File: config.mk
export PLATFORM = asap7
export DESIGN_NAME = acq_sequencer
export DESIGN_NICKNAME = d
export VERILOG_FILES = /design/src/rtl/acqseq_pkg.sv /design/src/rtl/acq_sequencer_rec_buffer.sv /design/src/rtl/acq_sequencer.sv
export SDC_FILE = /design/constraint.sdc
export NUM_CORES = 1
export LEC_CHECK = 0
export ABC_CLOCK_PERIOD_IN_PS = 635
export BUFFER_PORTS_ARGS = -buffer_cell BUFx4_ASAP7_75t_R
export CAP_MARGIN = 15
export CORE_MARGIN = 1
export CORE_UTILIZATION = 40
export CORNER = TC
export DETAILED_ROUTE_END_ITERATION = 10
export HOLD_SLACK_MARGIN = 3.0
export MAX_ROUTING_LAYER = M5
export PLACE_DENSITY = 0.64
export SYNTH_ARGS = -nofsm -noshare
export SYNTH_HDL_FRONTEND = slang
export SYNTH_HIERARCHICAL = 1
export SYNTH_MINIMUM_KEEP_SIZE = 0
export SYNTH_SLANG_ARGS = --single-unit
File: constraint.sdc
# times in ps, capacitances in fF
create_clock -name clk -period 635 [get_ports clk]
set_input_delay 95.25 -clock clk [delete_from_list [all_inputs] [get_ports clk]]
set_output_delay 95.25 -clock clk [all_outputs]
set_load 1 [all_outputs]
File: src/rtl/acqseq_pkg.sv
// Shared definitions for the acquisition sequencer: state encoding and default widths.
package acqseq_pkg;

   localparam int REC_W_DEF = 47;
   localparam int STATE_W   = 2;

   typedef enum logic [STATE_W-1:0] {
      ST_IDLE  = 2'd0,
      ST_CLEAR = 2'd1,
      ST_RUN   = 2'd2,
      ST_DRAIN = 2'd3
   } acq_state_t;

endpackage

File: src/rtl/acq_sequencer_rec_buffer.sv
// One-entry valid/ready record buffer with drop detection and a saturating lost counter.
module acq_rec_buffer
   import acqseq_pkg::*;
#(
   parameter int REC_W  = REC_W_DEF,
   parameter int LOST_W = 16
) (
   input  logic              clk,
   input  logic              reset,
   input  logic              clear,
   input  logic              accept,
   input  logic [REC_W-1:0]  rec_data,
   input  logic              out_ready,
   output logic              out_valid,
   output logic [REC_W-1:0]  out_data,
   output logic              loaded,
   output logic [LOST_W-1:0] lost_count,
   output logic              overflow
);

   logic drop;

   // A record loads when the slot is empty or is being emptied this cycle; otherwise it is dropped.
   always_comb begin
      loaded = accept && (!out_valid || out_ready);
      drop   = accept && out_valid && !out_ready;
   end

   // Buffer slot, lost counter (saturating) and sticky overflow flag.
   always_ff @(posedge clk) begin
      if (reset) begin
         out_valid  <= 1'b0;
         out_data   <= '0;
         lost_count <= '0;
         overflow   <= 1'b0;
      end else begin
         if (loaded) begin
            out_valid <= 1'b1;
            out_data  <= rec_data;
         end else if (out_ready) begin
            out_valid <= 1'b0;
         end
         if (clear) begin
            lost_count <= '0;
            overflow   <= 1'b0;
         end else if (drop) begin
            if (lost_count != '1) lost_count <= lost_count + LOST_W'(1);
            overflow <= 1'b1;
         end
      end
   end

endmodule

File: src/rtl/acq_sequencer.sv
// Acquisition run controller: CLEAR -> RUN -> DRAIN sequencing, record limit and buffering.
// Optional macro ACQSEQ_DURATION_EN adds the duration port and a RUN-length timer.
module acq_sequencer
   import acqseq_pkg::*;
#(
   parameter int REC_W        = REC_W_DEF,
   parameter int CNT_W        = 32,
   parameter int LOST_W       = 16,
   parameter int CLEAR_CYCLES = 4,
   parameter int DRAIN_CYCLES = 8
) (
   input  logic               clk,
   input  logic               reset,
   input  logic               start,
   input  logic               stop,
   input  logic [CNT_W-1:0]   max_records,
`ifdef ACQSEQ_DURATION_EN
   input  logic [CNT_W-1:0]   duration,
`endif
   output logic               operate,
   output logic               reset_counter,
   input  logic               rec_rdy,
   input  logic [REC_W-1:0]   rec_data,
   output logic               out_valid,
   output logic [REC_W-1:0]   out_data,
   input  logic               out_ready,
   output logic               busy,
   output logic [STATE_W-1:0] state_o,
   output logic [CNT_W-1:0]   record_count,
   output logic [LOST_W-1:0]  lost_count,
   output logic               overflow
);

   localparam int CLR_W = $clog2(CLEAR_CYCLES + 1);
   localparam int DRN_W = $clog2(DRAIN_CYCLES + 1);
   localparam logic [CLR_W-1:0] CLR_LAST = CLR_W'(CLEAR_CYCLES - 1);
   localparam logic [DRN_W-1:0] DRN_LAST = DRN_W'(DRAIN_CYCLES - 1);

   acq_state_t       state;
   logic [CLR_W-1:0] clr_cnt;
   logic [DRN_W-1:0] drn_cnt;
`ifdef ACQSEQ_DURATION_EN
   logic [CNT_W-1:0] dur_cnt;
`endif

   logic in_acq, at_limit, accept, loaded, begin_run;
   logic limit_end, dur_end, run_end, buf_empty_next;

   // Acceptance, run-termination and drain-exit conditions.
   always_comb begin
      in_acq    = (state == ST_RUN) || (state == ST_DRAIN);
      at_limit  = (max_records != '0) && (record_count == max_records);
      accept    = in_acq && rec_rdy && !at_limit && (record_count != '1);
      begin_run = (state == ST_IDLE) && start && !stop;
      limit_end = loaded && (max_records != '0) &&
                  ((record_count + CNT_W'(1)) == max_records);
`ifdef ACQSEQ_DURATION_EN
      dur_end   = (duration != '0) && (dur_cnt == (duration - CNT_W'(1)));
`else
      dur_end   = 1'b0;
`endif
      run_end        = stop || limit_end || dur_end;
      buf_empty_next = !loaded && (!out_valid || out_ready);
   end

   // Sequencer FSM with registered operate/reset_counter, phase timers and record count.
   always_ff @(posedge clk) begin
      if (reset) begin
         state         <= ST_IDLE;
         operate       <= 1'b0;
         reset_counter <= 1'b0;
         clr_cnt       <= '0;
         drn_cnt       <= '0;
         record_count  <= '0;
`ifdef ACQSEQ_DURATION_EN
         dur_cnt       <= '0;
`endif
      end else begin
         if (begin_run)   record_count <= '0;
         else if (loaded) record_count <= record_count + CNT_W'(1);

         case (state)
            ST_IDLE: begin
               if (begin_run) begin
                  state         <= ST_CLEAR;
                  reset_counter <= 1'b1;
                  clr_cnt       <= '0;
               end
            end
            ST_CLEAR: begin
               if (stop) begin
                  state         <= ST_IDLE;
                  reset_counter <= 1'b0;
               end else if (clr_cnt == CLR_LAST) begin
                  state         <= ST_RUN;
                  reset_counter <= 1'b0;
                  operate       <= 1'b1;
`ifdef ACQSEQ_DURATION_EN
                  dur_cnt       <= '0;
`endif
               end else begin
                  clr_cnt <= clr_cnt + CLR_W'(1);
               end
            end
            ST_RUN: begin
`ifdef ACQSEQ_DURATION_EN
               dur_cnt <= dur_cnt + CNT_W'(1);
`endif
               if (run_end) begin
                  state   <= ST_DRAIN;
                  operate <= 1'b0;
                  drn_cnt <= '0;
               end
            end
            ST_DRAIN: begin
               // Minimum dwell first, then wait for the buffer to empty.
               if (drn_cnt != DRN_LAST)  drn_cnt <= drn_cnt + DRN_W'(1);
               else if (buf_empty_next) state   <= ST_IDLE;
            end
            default: state <= ST_IDLE;
         endcase
      end
   end

   assign busy    = (state != ST_IDLE);
   assign state_o = state;

   acq_rec_buffer #(
      .REC_W  (REC_W),
      .LOST_W (LOST_W)
   ) u_buf (
      .clk        (clk),
      .reset      (reset),
      .clear      (begin_run),
      .accept     (accept),
      .rec_data   (rec_data),
      .out_ready  (out_ready),
      .out_valid  (out_valid),
      .out_data   (out_data),
      .loaded     (loaded),
      .lost_count (lost_count),
      .overflow   (overflow)
   );

endmodule

; Word level (Yosys, flattened, before mapping)
; Index checks and enable logic that the tools add are counted.
[classes]
n_eq_ne = 18
n_addsub = 4
muxes = 24
n_reduce_logical = 34
[ops]
columns = cell, n
row1 = equality test 32 bit, 2
row2 = "adder 32 x 1 -> 32 bit, second input constant", 1
row3 = "!= test 32 bit, second input constant", 1
row4 = nonzero test 32 bit, 1
row5 = "adder 16 x 1 -> 16 bit, second input constant", 1
row6 = "!= test 16 bit, second input constant", 1
row7 = "!= test 2 bit, second input constant", 7
row8 = logical AND 1 bit, 12
row9 = 2-to-1 mux 2 bit, 6
row10 = nonzero test 2 bit, 5
row11 = 2-to-1 mux 3 bit, 3
row12 = 2-to-1 mux 1 bit, 8
row13 = 2-to-1 mux 4 bit, 2
row14 = case mux 2 bit (4 select lines), 1
row15 = case mux 4 bit (2 select lines), 1
row16 = AND reduction 4 bit, 2
row17 = case mux 3 bit (2 select lines), 1
row18 = AND reduction 3 bit, 2
row19 = logical NOT 1 bit, 5
row20 = AND reduction 5 bit, 1
row21 = "adder 4 x 1 -> 4 bit, second input constant", 1
row22 = "equality test 2 bit, second input constant", 2
row23 = "!= test 4 x 3 -> 1 bit, second input constant", 1
row24 = case mux 1 bit (2 select lines), 2
row25 = 9 further kinds, 11
[totals]
ff_bits = 108
input_bits = 85
wordCells = 90
out_inout_bits = 102

; Longest topological paths before layout
; Gate-level depths: netlist of run 1.
[depth]
depth_word = 11
mapped_depth = 20
mapped_depth_nobuf = 16

; By module
; The synthesis of run 1 kept the hierarchy.
[modules_own_cells]
columns = module, seq_area_each_um2, area_per_inst_um2, n_inst, cells_each
row1 = acq_sequencer, 12.539, 53.931, 1, 449
row2 = acq_rec_buffer, 18.954, 42.224, 1, 333

; Worst setup path before layout of run 1
; OpenSTA, ideal clock, no wires.
[synth_timing]
path_type = input to register
from = input max_records[12]
to = register record_count[16]
arrival_ps = 584.6
setup_slack_ps = 33.1
setup_time_ps = 17.3
path_buffers = 2
t_required_ps = 617.7
cell_stages = 18
path_cell_list = OR4x1 OR5x1 OR4x1 AND4x1 INVx1 OR4x1 AND4x1 BUFx3 NAND2x1 INVx1 BUFx2 INVx1 OR3x1 OR2x2 OR3x1 OR3x1 XNOR2x2 AND2x2
[synth_between]
elab_chain_len = 6
word_cells_on_any_way = 7
classes_between = eq/ne: 1 / reduce/logical: 6
[synth_lines]
columns = item, line
row1 = from (decl), acq_sequencer.sv:16  ; input logic [CNT_W-1:0] max_records,
row2 = equality test 32 bit / nonzero test 32 bit (equally long branches), acq_sequencer.sv:52  ; at_limit = (max_records != '0) && (record_count == max_records);
row3 = logical AND 1 bit (*), acq_sequencer.sv:52
row4 = logical NOT 1 bit (*), acq_sequencer.sv:53  ; accept = in_acq && rec_rdy && !at_limit && (record_count != '1);
row5 = logical AND 1 bit (*) (2 in series), acq_sequencer.sv:53
row6 = via accept, acq_sequencer.sv:46  ; logic in_acq, at_limit, accept, loaded, begin_run;
row7 = logical AND 1 bit (*), acq_sequencer_rec_buffer.sv:25  ; loaded = accept && (!out_valid || out_ready);
row8 = via loaded, acq_sequencer.sv:46
row9 = to (signal assigned), acq_sequencer.sv:80  ; else if (loaded) record_count <= record_count + CNT_W'(1);
row10 = to (decl), acq_sequencer.sv:29  ; output logic [CNT_W-1:0] record_count,
; Mark *: on every way through the listed nets, which the timed path passes. The rest lies on a longest branch.
; A chain may end at the register's enable or synchronous reset.

; Worst setup path after layout of run 1
[layout_timing]
from = register record_count[1]
to = register record_count[22]
[layout_between]
elab_chain_len = 6
word_cells_on_any_way = 8
classes_between = add/sub: 1 / eq/ne: 2 / reduce/logical: 5
[layout_lines]
columns = item, line
row1 = equality test 32 bit, acq_sequencer.sv:52
row2 = logical AND 1 bit, acq_sequencer.sv:52
row3 = logical NOT 1 bit, acq_sequencer.sv:53
row4 = logical AND 1 bit, acq_sequencer.sv:53
row5 = logical AND 1 bit (*), acq_sequencer.sv:53
row6 = via accept, acq_sequencer.sv:46
row7 = logical AND 1 bit (*), acq_sequencer_rec_buffer.sv:25
row8 = via loaded, acq_sequencer.sv:46
; Marks and branches as above.

==> flow_metrics.tcl, run 1 <==
set metrics [dict create \
    synth_comb_area_leader "simple AND/OR/NAND/NOR gates" \
    cts_root_buffer "BUFx4" \
    top_level_ports 187 \
    r2r-start "record_count[1]" \
    syn_area_um2 96.2 \
    relSlewSlack_pct 31.2 \
    final-hold-violation-count 0 \
    critPathKind "reg -> reg" \
    grt-ovfl-total 0 \
    synth_cell_types 43 \
    synth_flop_cell "DFFHQNx1" \
    wl_m2_mm 1.06 \
    cp_max_fo 11 \
    async_flop_share_pct 0 \
    dieArea_um2 306 \
    grt_max_degree 55 \
    cts.clk_slew.worst_paths_ps 33 \
    worstHoldPathType "reg -> reg" \
    wl_m3_mm 1.08 \
    chipWidth_um 17.5 \
    worst_ir_drop_vdd_v 0.00116 \
    num_vias 7731 \
    gp_congestion 0.612 \
    setup_viol 0 \
    rrSetupSlack_ps 67 \
    die_h_um 17.5 \
    drt_first_pass_iters 4 \
    cts_tree "done" \
    min-delay-start "clr_cnt[2]" \
    grt_pass1_vias 6970 \
    cts_num_sinks 108 \
    core_um2 238 \
    final.min_clock_period_ps 568 \
    synth-simple-area-share_pct 30.2 \
    synth_xor_xnor_area_share_pct 9.34 \
    final_util_pct 49.2 \
    syn_inst 782 \
    avgSynthCellArea_um2 0.123 \
    fin_skew_ps 7.94 \
    io_buffers 186 \
    grtUsageTotal_pct 12.3 \
    totalPowerFinal_uw 368 \
    antennaDiodeCount 0 \
    wl_m4_um 230 \
    clockPowerShare_pct 34.0 \
    r2r-end "record_count[22]" \
    dpl.hpwl_mm 1.88 \
    routed_wl_mm 2.45 \
    nFillCells 1273 \
    ys_warn_count 33 \
    rr_worst_depth 15 \
    ys_ff_latch 108 \
    clk_latency_ps 71 \
    cts.htree.levels 3 \
    initial_core_util_pct 40.5 \
    area_growth_pct 21.5 \
    grt_pass1_wl_mm 3.72 \
    drtIter0Drc 218 \
    cp-end-kind "flop" \
    cts_setup_buffers 0 \
    cts.path.max_buffers 2 \
    cts_resized 0 \
    drive_gt1_share_pct 44.7 \
    period_share_pct 89.4 \
    vias_per_cell 7.29 \
    power_frac_comb_pct 11.2 \
    syn_nets 867 \
    crit_path_start_kind "flop" \
    arrival_ps 625 \
    avgRoutedWirePerCell_um 2.31 \
    maxSlewViolCount 0 \
    worst_slew_pin_slew_ps 220 \
    maxCapViolations 0 \
    hold_end "clr_cnt[2]" \
    p_leak_nw 122 \
    swShare_pct 25.6 \
    fmax_mhz 1760 \
    p_per_area_mw_per_mm2 3150 \
    power_frac_seq_pct 54.8 \
    tns_ps 0 \
    power.internal_uw 273 \
    rsz0062_at_grt "no" \
    ys_seq_area_share_pct 32.8 \
    postRouteAntennaNets 0 \
    fin_nets 1026 \
    min_path_cells 1 \
    outcome "complete, no violations" \
    rows 57 \
    synth-compound-area-share_pct 16.1 \
    synth-adder-area-share_pct 0.136 \
    cts_buffers 9 \
    crit_required_ps 692 \
    cts_hold_buf 0 \
    power_switching_uw 94.4 \
    drcViolationCount 0 \
]
[power groups by stage]
stage / logic (mW) / clock network [mW] / registers, mW
3_3_place_gp: 0.0413 / 0 / 0.211
6_report: 0.0413 / 0.125 / 0.202
5_1_grt: 0.0430 / 0.132 / 0.202
2_1_floorplan: 0.0229 / 0 / 0.210
3_5_place_dp: 0.0413 / 0 / 0.211
4_1_cts: 0.0414 / 0.127 / 0.202
[cell families after synthesis]
family	Yosys count
fa+ha+maj	1
simple gates	299
flops	108
xor+xnor	56
compound gates	132
buf+inv	186
[area by class of cell]
cell class,instances,area (µm²),share of cell area (%)
Multi-Input combinational cell,488,53.7,45.9
Sequential cell,108,31.5,26.9
Timing Repair Buffer,202,20.4,17.4
Inverter,132,5.80,4.97
Tap cell,114,3.32,2.84
Clock buffer,11,1.43,1.22
Clock inverter,5,0.773,0.661
[metrics by stage]
step / std cells / area, µm² / hold WS [ps] / setup slack [ps]
2_1_floorplan: 782 / 96.2 / 52.3 / 33.1
3_3_place_gp: 1044 / 115 / 53.6 / 36.5
3_5_place_dp: 1044 / 115 / 54.1 / 30.4
4_1_cts: 1060 / 117 / 52.5 / 70.4
5_1_grt: 1060 / 117 / 50.5 / 42.0
6_report: 1060 / 117 / 53.0 / 67.2
[cell usage in the layout (no fill, tap or decap), types with 2 or more instances in the layout]
cell      Yosys  final
AND3x2        5      5
XNOR2x2      42     42
NOR3x1        7      7
BUFx4         0    195
NOR2x1       24     24
AOI211x1      4      4
AND4x1        9      9
AND2x2       21     21
OR5x2         2      2
OA211x2      57     57
INVx1       131    130
OR2x2        21     21
INVx6         0      3
NAND2x1      20     20
OR3x1        86     86
OR2x4         4      4
NAND3x1       3      3
XOR2x2       14     14
OR5x1        20     20
OR4x2        12     12
OA31x2        3      3
OR4x1        24     24
BUFx3         5     16
INVx2         1      2
DFFHQNx1    108    108
AOI21x1       5      5
AO21x1       19     19
AO31x2        2      2
OA21x2       15     15
AND3x1       26     26
AND5x1       12     12
OAI21x1      22     22
[synthesized netlist by cell type (21+ instances only)]
master / n / area share, %
AND3x1: 26 / 2.4
NOR2x1: 24 / 2.2
AND2x2: 21 / 1.9
OA211x2: 57 / 6.9
DFFHQNx1: 108 / 33
OR4x1: 24 / 2.5
XNOR2x2: 42 / 7.0
OAI21x1: 22 / 2.7
OR3x1: 86 / 7.8
INVx1: 131 / 6.0
OR2x2: 21 / 1.9
BUFx2: 31 / 2.4
[state kept, by name (all words and copies together), names as in the netlist, 2 cells and up]
register / flops
record_count: 32
state_o: 2
drn_cnt: 4
clr_cnt: 3
u_buf/out_data: 47
u_buf/lost_count: 16
[routing by layer]
layer  up-vias  share of wire, %  GRT usage [%]
M7           -                 0              -
M1        3010                 -              -
M3         496                44           17.5
M6           0                 0              -
M4          84               9.4           2.12
M5           0               3.1           2.51
M2        4141                43           24.4
[critical path, cell delays in order, from the launching register on]
cell      delay (ps)
DFFHQNx1          76
OR5x1             75
OR3x2             67
NOR2x1            30
INVx1             16
OR5x1             50
AND4x1            24
NAND2x1           17
INVx2             18
INVx1             16
OR3x1             35
OR2x2             33
OR3x1             23
OR3x1             27
OR3x1             21
AND3x1            24
[worst max-delay path by stage]
| stage | slack (ps) | to | startpoint | cells past startpoint |
|---|---|---|---|---|
| 6_report | 67 | record_count[22] | record_count[1] | 15 |
| 5_1_grt | 42 | record_count[22] | record_count[1] | 15 |
| 4_1_cts | 70 | record_count[16] | record_count[1] | 15 |
| 3_5_place_dp | 30 | record_count[16] | max_records[12] | 17 |
| 3_3_place_gp | 36 | record_count[16] | max_records[12] | 17 |
| 2_1_floorplan | 33 | record_count[16] | max_records[12] | 18 |
No activity file was read; power rests on OpenSTA's default activity.
==> run 2: changes to the inputs <==
Settings changed: CORE_ASPECT_RATIO set to 0.75.
==> run 2 against run 1 <==
Register-to-register slack got worse by 5 ps. Non-clock buffer count decreased by 1. Die area increased by 0.21%. Clock skew decreased by 2.2 ps. Maximum frequency decreased by 0.80%. Critical path depth unchanged. Flip-flop and latch count unchanged. Utilization about the same. Critical path type unchanged.
==> flow_metrics.tcl, run 2 (same netlist as run 1, synthesis figures left out) <==
set metrics [dict create \
    routed_wl_mm 2.44 \
    crit_required_ps 703 \
    grtUsageTotal_pct 12.4 \
    fin_nets 1025 \
    cts_num_sinks 108 \
    postRouteAntennaNets 0 \
    grt_pass1_vias 6802 \
    largest_reg_flops 47 \
    worst_slew_pin_slew_ps 229 \
    gp_congestion 0.672 \
    cts.htree.levels 3 \
    grt_pass1_wl_mm 3.69 \
    maxCapViolations 0 \
    die_h_um 15.4 \
    fmax_mhz 1750 \
    most-common-layout-cells "BUFx4, INVx1, DFFHQNx1" \
    grt_max_degree 58 \
    rrSetupSlack_ps 63 \
    critPathKind "reg -> reg" \
    crit_path_start_kind "flop" \
    wl_m3_um 963 \
    use_m2_pct 24.5 \
    grt-ovfl-total 0 \
    dieArea_um2 307 \
    cts.path.max_buffers 2 \
    pre_cts_slack_ps 37.8 \
    cts_hold_buf 0 \
    regMostFlops "u_buf/out_data" \
    cts_buffers 9 \
    antennaDiodeCount 0 \
    nFillCells 1295 \
    dpl.hpwl_mm 1.87 \
    drtIter0Drc 337 \
    arrival_ps 640 \
    num_vias 7665 \
    avgRoutedWirePerCell_um 2.34 \
    wl_m2_mm 1.07 \
    period_share_pct 90.1 \
    top_usage_layer "M2" \
    clk_latency_ps 71 \
    chipWidth_um 19.9 \
    cts_tree "done" \
    instances_no_fill 1043 \
    cts.clk_slew.worst_paths_ps 32 \
    top_regs "u_buf/out_data: 47 flops, record_count: 32 flops, u_buf/lost_count: 16 flops" \
    dp.cells 1027 \
    wl_m4_um 257 \
    area_growth_pct 20.9 \
    worstHoldPathType "reg -> reg" \
    rows 49 \
    tns_ps 0 \
    cp_max_fo 11 \
    p_leak_nw 121 \
    initial_core_util_pct 40.7 \
    holdWs_ps 52.9 \
    cts_setup_buffers 0 \
    cts_resized 0 \
    final.min_clock_period_ps 572 \
    p_per_area_mw_per_mm2 3070 \
    drive_gt1_share_pct 44.7 \
    setup_viol 0 \
    io_buffers 186 \
    fin_skew_ps 5.76 \
    maxSlewViolCount 0 \
    relSlewSlack_pct 28.6 \
    outcome "complete, no violations" \
    core_um2 236 \
    use_m3_pct 15.4 \
    cp-end-kind "flop" \
    worst_ir_drop_vdd_v 0.00146 \
    cts_root_buffer "BUFx4" \
    final-hold-violation-count 0 \
    layout_commonest_cell "BUFx4" \
    drcViolationCount 0 \
    rsz0062_at_grt "no" \
    final.setup.worst_slack_ps 62.6 \
    top_level_ports 187 \
    drt_first_pass_iters 4 \
    use_m4_pct 3.72 \
    vias_per_cell 7.35 \
]
## run 2: final cells by class
class	count	area (µm²)	area share, %
repair buffers	201	20.3	17.5
inverters	132	5.80	4.99
flip-flops and latches	108	31.5	27.1
well taps	98	2.86	2.46
clock inverters	5	0.904	0.778
multi-input cells	488	53.7	46.2
clock buffers	11	1.24	1.07
## run 2: power by group
| group | leakage, nW | total, mW | internal (mW) | switching (mW) |
|---|---|---|---|---|
| logic | 95.3 | 0.0414 | 0.0239 | 0.0174 |
| registers | 23.6 | 0.202 | 0.201 | 0.00102 |
| clock network | 2.11 | 0.114 | 0.0401 | 0.0740 |
| total | 121 | 0.357 | 0.265 | 0.0924 |
## run 2: path summary, 6_finish.rpt
check | startpoint | endpoint | depth (start not counted)
setup / recovery | record_count[4] | record_count[16] | 15
hold / removal | clr_cnt[2] | clr_cnt[2] | 1
setup reg to reg | record_count[4] | record_count[16] | 15
hold reg to reg | clr_cnt[2] | clr_cnt[2] | 1
## run 2: stage by stage
stage / area (µm²) / power, mW / util, %
after floorplan: 96.2 / 0.233 / -
after CTS: 116 / 0.360 / 49.2
after detailed placement: 114 / 0.252 / 48.3
final: 116 / 0.357 / 49.2
after global routing: 116 / 0.367 / 49.2
after global placement: 114 / 0.252 / 48.3
## run 2: worst max-delay path: stages, from the launching register on
cell	delay [ps]
DFFHQNx1	79
OR5x1	76
OR3x2	64
NOR2x1	31
INVx1	17
OR5x1	51
AND4x1	25
NAND2x1	16
INVx2	15
INVx1	14
OR3x1	34
OR2x2	34
OR3x1	24
OR3x1	28
XNOR2x2	37
AND2x2	19
## run 2: metal layers
layer	up-vias	part of all wire, %
M1	3008	-
M2	4032	44
M3	488	39
M4	137	11
M5	0	6.1
M6	0	0
M7	-	0
==> run 3: changes to the inputs <==
Settings changed: ABC_CLOCK_PERIOD_IN_PS 635 to 680, BUFFER_PORTS_ARGS -buffer_cell BUFx4_ASAP7_75t_R to not set, DONT_BUFFER_PORTS set to 1, PLACE_DENSITY 0.64 to 0.57.
Clock period 635 ps to 680 ps, I/O delays scaled along.
==> run 3 against run 2 <==
Critical path depth did not move. Sequential power fell by 7%. Via count fell by 8.0%. Design area fell by 17%. Setup slack improved by 12 ps. Sequential share of layout area rose by 5.4 points. Cell count fell by 19%. Clock power barely moved. Non-clock buffer count fell by 192.
==> flow_metrics.tcl, run 3 (same netlist as run 1, synthesis figures left out) <==
set metrics [dict create \
    outcome "complete, no violations" \
    core_um2 236 \
    cts_tree "done" \
    holdWs_ps 22.0 \
    cp_top_family "simple AND/OR/NAND/NOR gates" \
    final.min_clock_period_ps 606 \
    maxCapViolations 0 \
    cts.path.max_buffers 2 \
    pre_cts_slack_ps 66.5 \
    drt_first_pass_iters 4 \
    postRouteAntennaNets 0 \
    fin_nets 833 \
    grt_pass1_wl_mm 3.49 \
    cp-end-kind "flop" \
    rows 49 \
    top_regs "u_buf/out_data: 47 flops, record_count: 32 flops, u_buf/lost_count: 16 flops" \
    final-seq-area_um2 31.5 \
    tns_ps 0 \
    relSlewSlack_pct 27.9 \
    worst_slew_pin_slew_ps 231 \
    grt_max_degree 60 \
    most-common-layout-cells "INVx1, DFFHQNx1, OR3x1" \
    cp_common_cell "OR3x1" \
    dpl.hpwl_mm 1.81 \
    instances_no_fill 850 \
    top_level_ports 187 \
    initial_core_util_pct 40.7 \
    final_util_pct 41.0 \
    p_leak_nw 87.0 \
    cts_buffers 9 \
    avgRoutedWirePerCell_um 2.77 \
    p_per_area_mw_per_mm2 3370 \
    drtIter0Drc 253 \
    cts.clk_slew.worst_paths_ps 36 \
    arrival_ps 662 \
    final.setup.worst_slack_ps 74.3 \
    final-hold-violation-count 0 \
    io_buffers 0 \
    slowest_stage "DFFHQNx1" \
    path_cells "OR5x1, OR3x2, NOR2x1, INVx1, OR5x1, AND4x1, NAND2x1, INVx2, INVx1, OR3x1, OR2x2, OR3x1, OR3x1, XNOR2x2, AND2x2" \
    num_vias 7053 \
    cts_num_sinks 108 \
    clk_latency_ps 70 \
    grtUsageTotal_pct 11.7 \
    fin_skew_ps 6.98 \
    worst_ir_drop_vdd_v 0.00151 \
    cts.htree.levels 3 \
    setup_viol 0 \
    fmax_mhz 1650 \
    drive_gt1_share_pct 30.5 \
    cts_root_buffer "BUFx4" \
    crit_required_ps 736 \
    layout_commonest_cell "INVx1" \
    dp.cells 835 \
    antennaDiodeCount 0 \
    multi_input_area_um2 53.7 \
    chipWidth_um 19.9 \
    cts_resized 0 \
    crit_path_start_kind "flop" \
    regMostFlops "u_buf/out_data" \
    vias_per_cell 8.30 \
    max_stage_delay_ps 81 \
    largest_reg_flops 47 \
    grt_pass1_vias 6177 \
    rsz0062_at_grt "no" \
    cts_setup_buffers 0 \
    grt-ovfl-total 0 \
    area_growth_pct 0.895 \
    cts_hold_buf 0 \
    maxSlewViolCount 0 \
    critPathKind "reg -> reg" \
    routed_wl_mm 2.36 \
    drcViolationCount 0 \
    gp_congestion 0.665 \
    cp_max_fo 11 \
    worstHoldPathType "in -> reg" \
    critPathBufInv 3 \
    die_h_um 15.4 \
    nFillCells 1164 \
    dieArea_um2 307 \
    period_share_pct 89.1 \
]
## run 3: changes by cell type in the layout (fill, tap and decap cells not counted), moves of 2 or more
| cell | before | now |
|---|---|---|
| INVx3 | 2 | 0 |
| BUFx4 | 195 | 9 |
| INVx5 | 0 | 2 |
| BUFx3 | 15 | 8 |
| CKINVDCx5p33 | 2 | 0 |
## run 3: cell type report
cell class,instances,area share [%]
clock buffer,10,1.40
tap,98,2.95
inverter,132,5.98
timing repair buffer,9,0.872
multi-input combinational,488,55.3
clock inverter,5,1.02
sequential,108,32.5
## run 3: power by group
part	internal, mW	switching [mW]	total [mW]
Clock	0.0446	0.0718	0.116
Combinational	0.0103	0.0116	0.0219
Sequential	0.187	0.000959	0.188
## run 3: per-layer routing
metal	part of all wire [%]	wire length, µm	vias to the layer above	track usage (%)
M2	41	955	3724	22.5
M3	39	916	556	14.4
M4	12	281	150	3.38
M6	0	0	0	-
M5	8.7	204	0	4.50
M7	0	0	-	-
M1	-	-	2623	-
## run 3: worst paths after layout
kind / to / depth (start not counted) / slack, ps / from
worst min register to register: drn_cnt[3] / 1 / 52 / drn_cnt[3]
worst max register to register: record_count[16] / 15 / 74 / record_count[4]
worst min-delay path: operate / 1 / 22 / reset
worst max-delay path: record_count[16] / 15 / 74 / record_count[4]
## run 3: stage by stage
step | area (µm²) | power [mW]
2_1_floorplan | 96.2 | 0.218
3_3_place_gp | 94.7 | 0.219
3_5_place_dp | 94.7 | 0.219
4_1_cts | 97.0 | 0.329
5_1_grt | 97.0 | 0.336
6_report | 97.0 | 0.327
## run 3: worst register-to-register path, delay by kind of cell (launching register included)
| kind | cells | stage delay (ps) |
|---|---|---|
| XOR/XNOR | 1 | 28 |
| buffers and inverters | 3 | 45 |
| AND/OR/NAND/NOR | 11 | 437 |
| flip-flops | 1 | 81 |
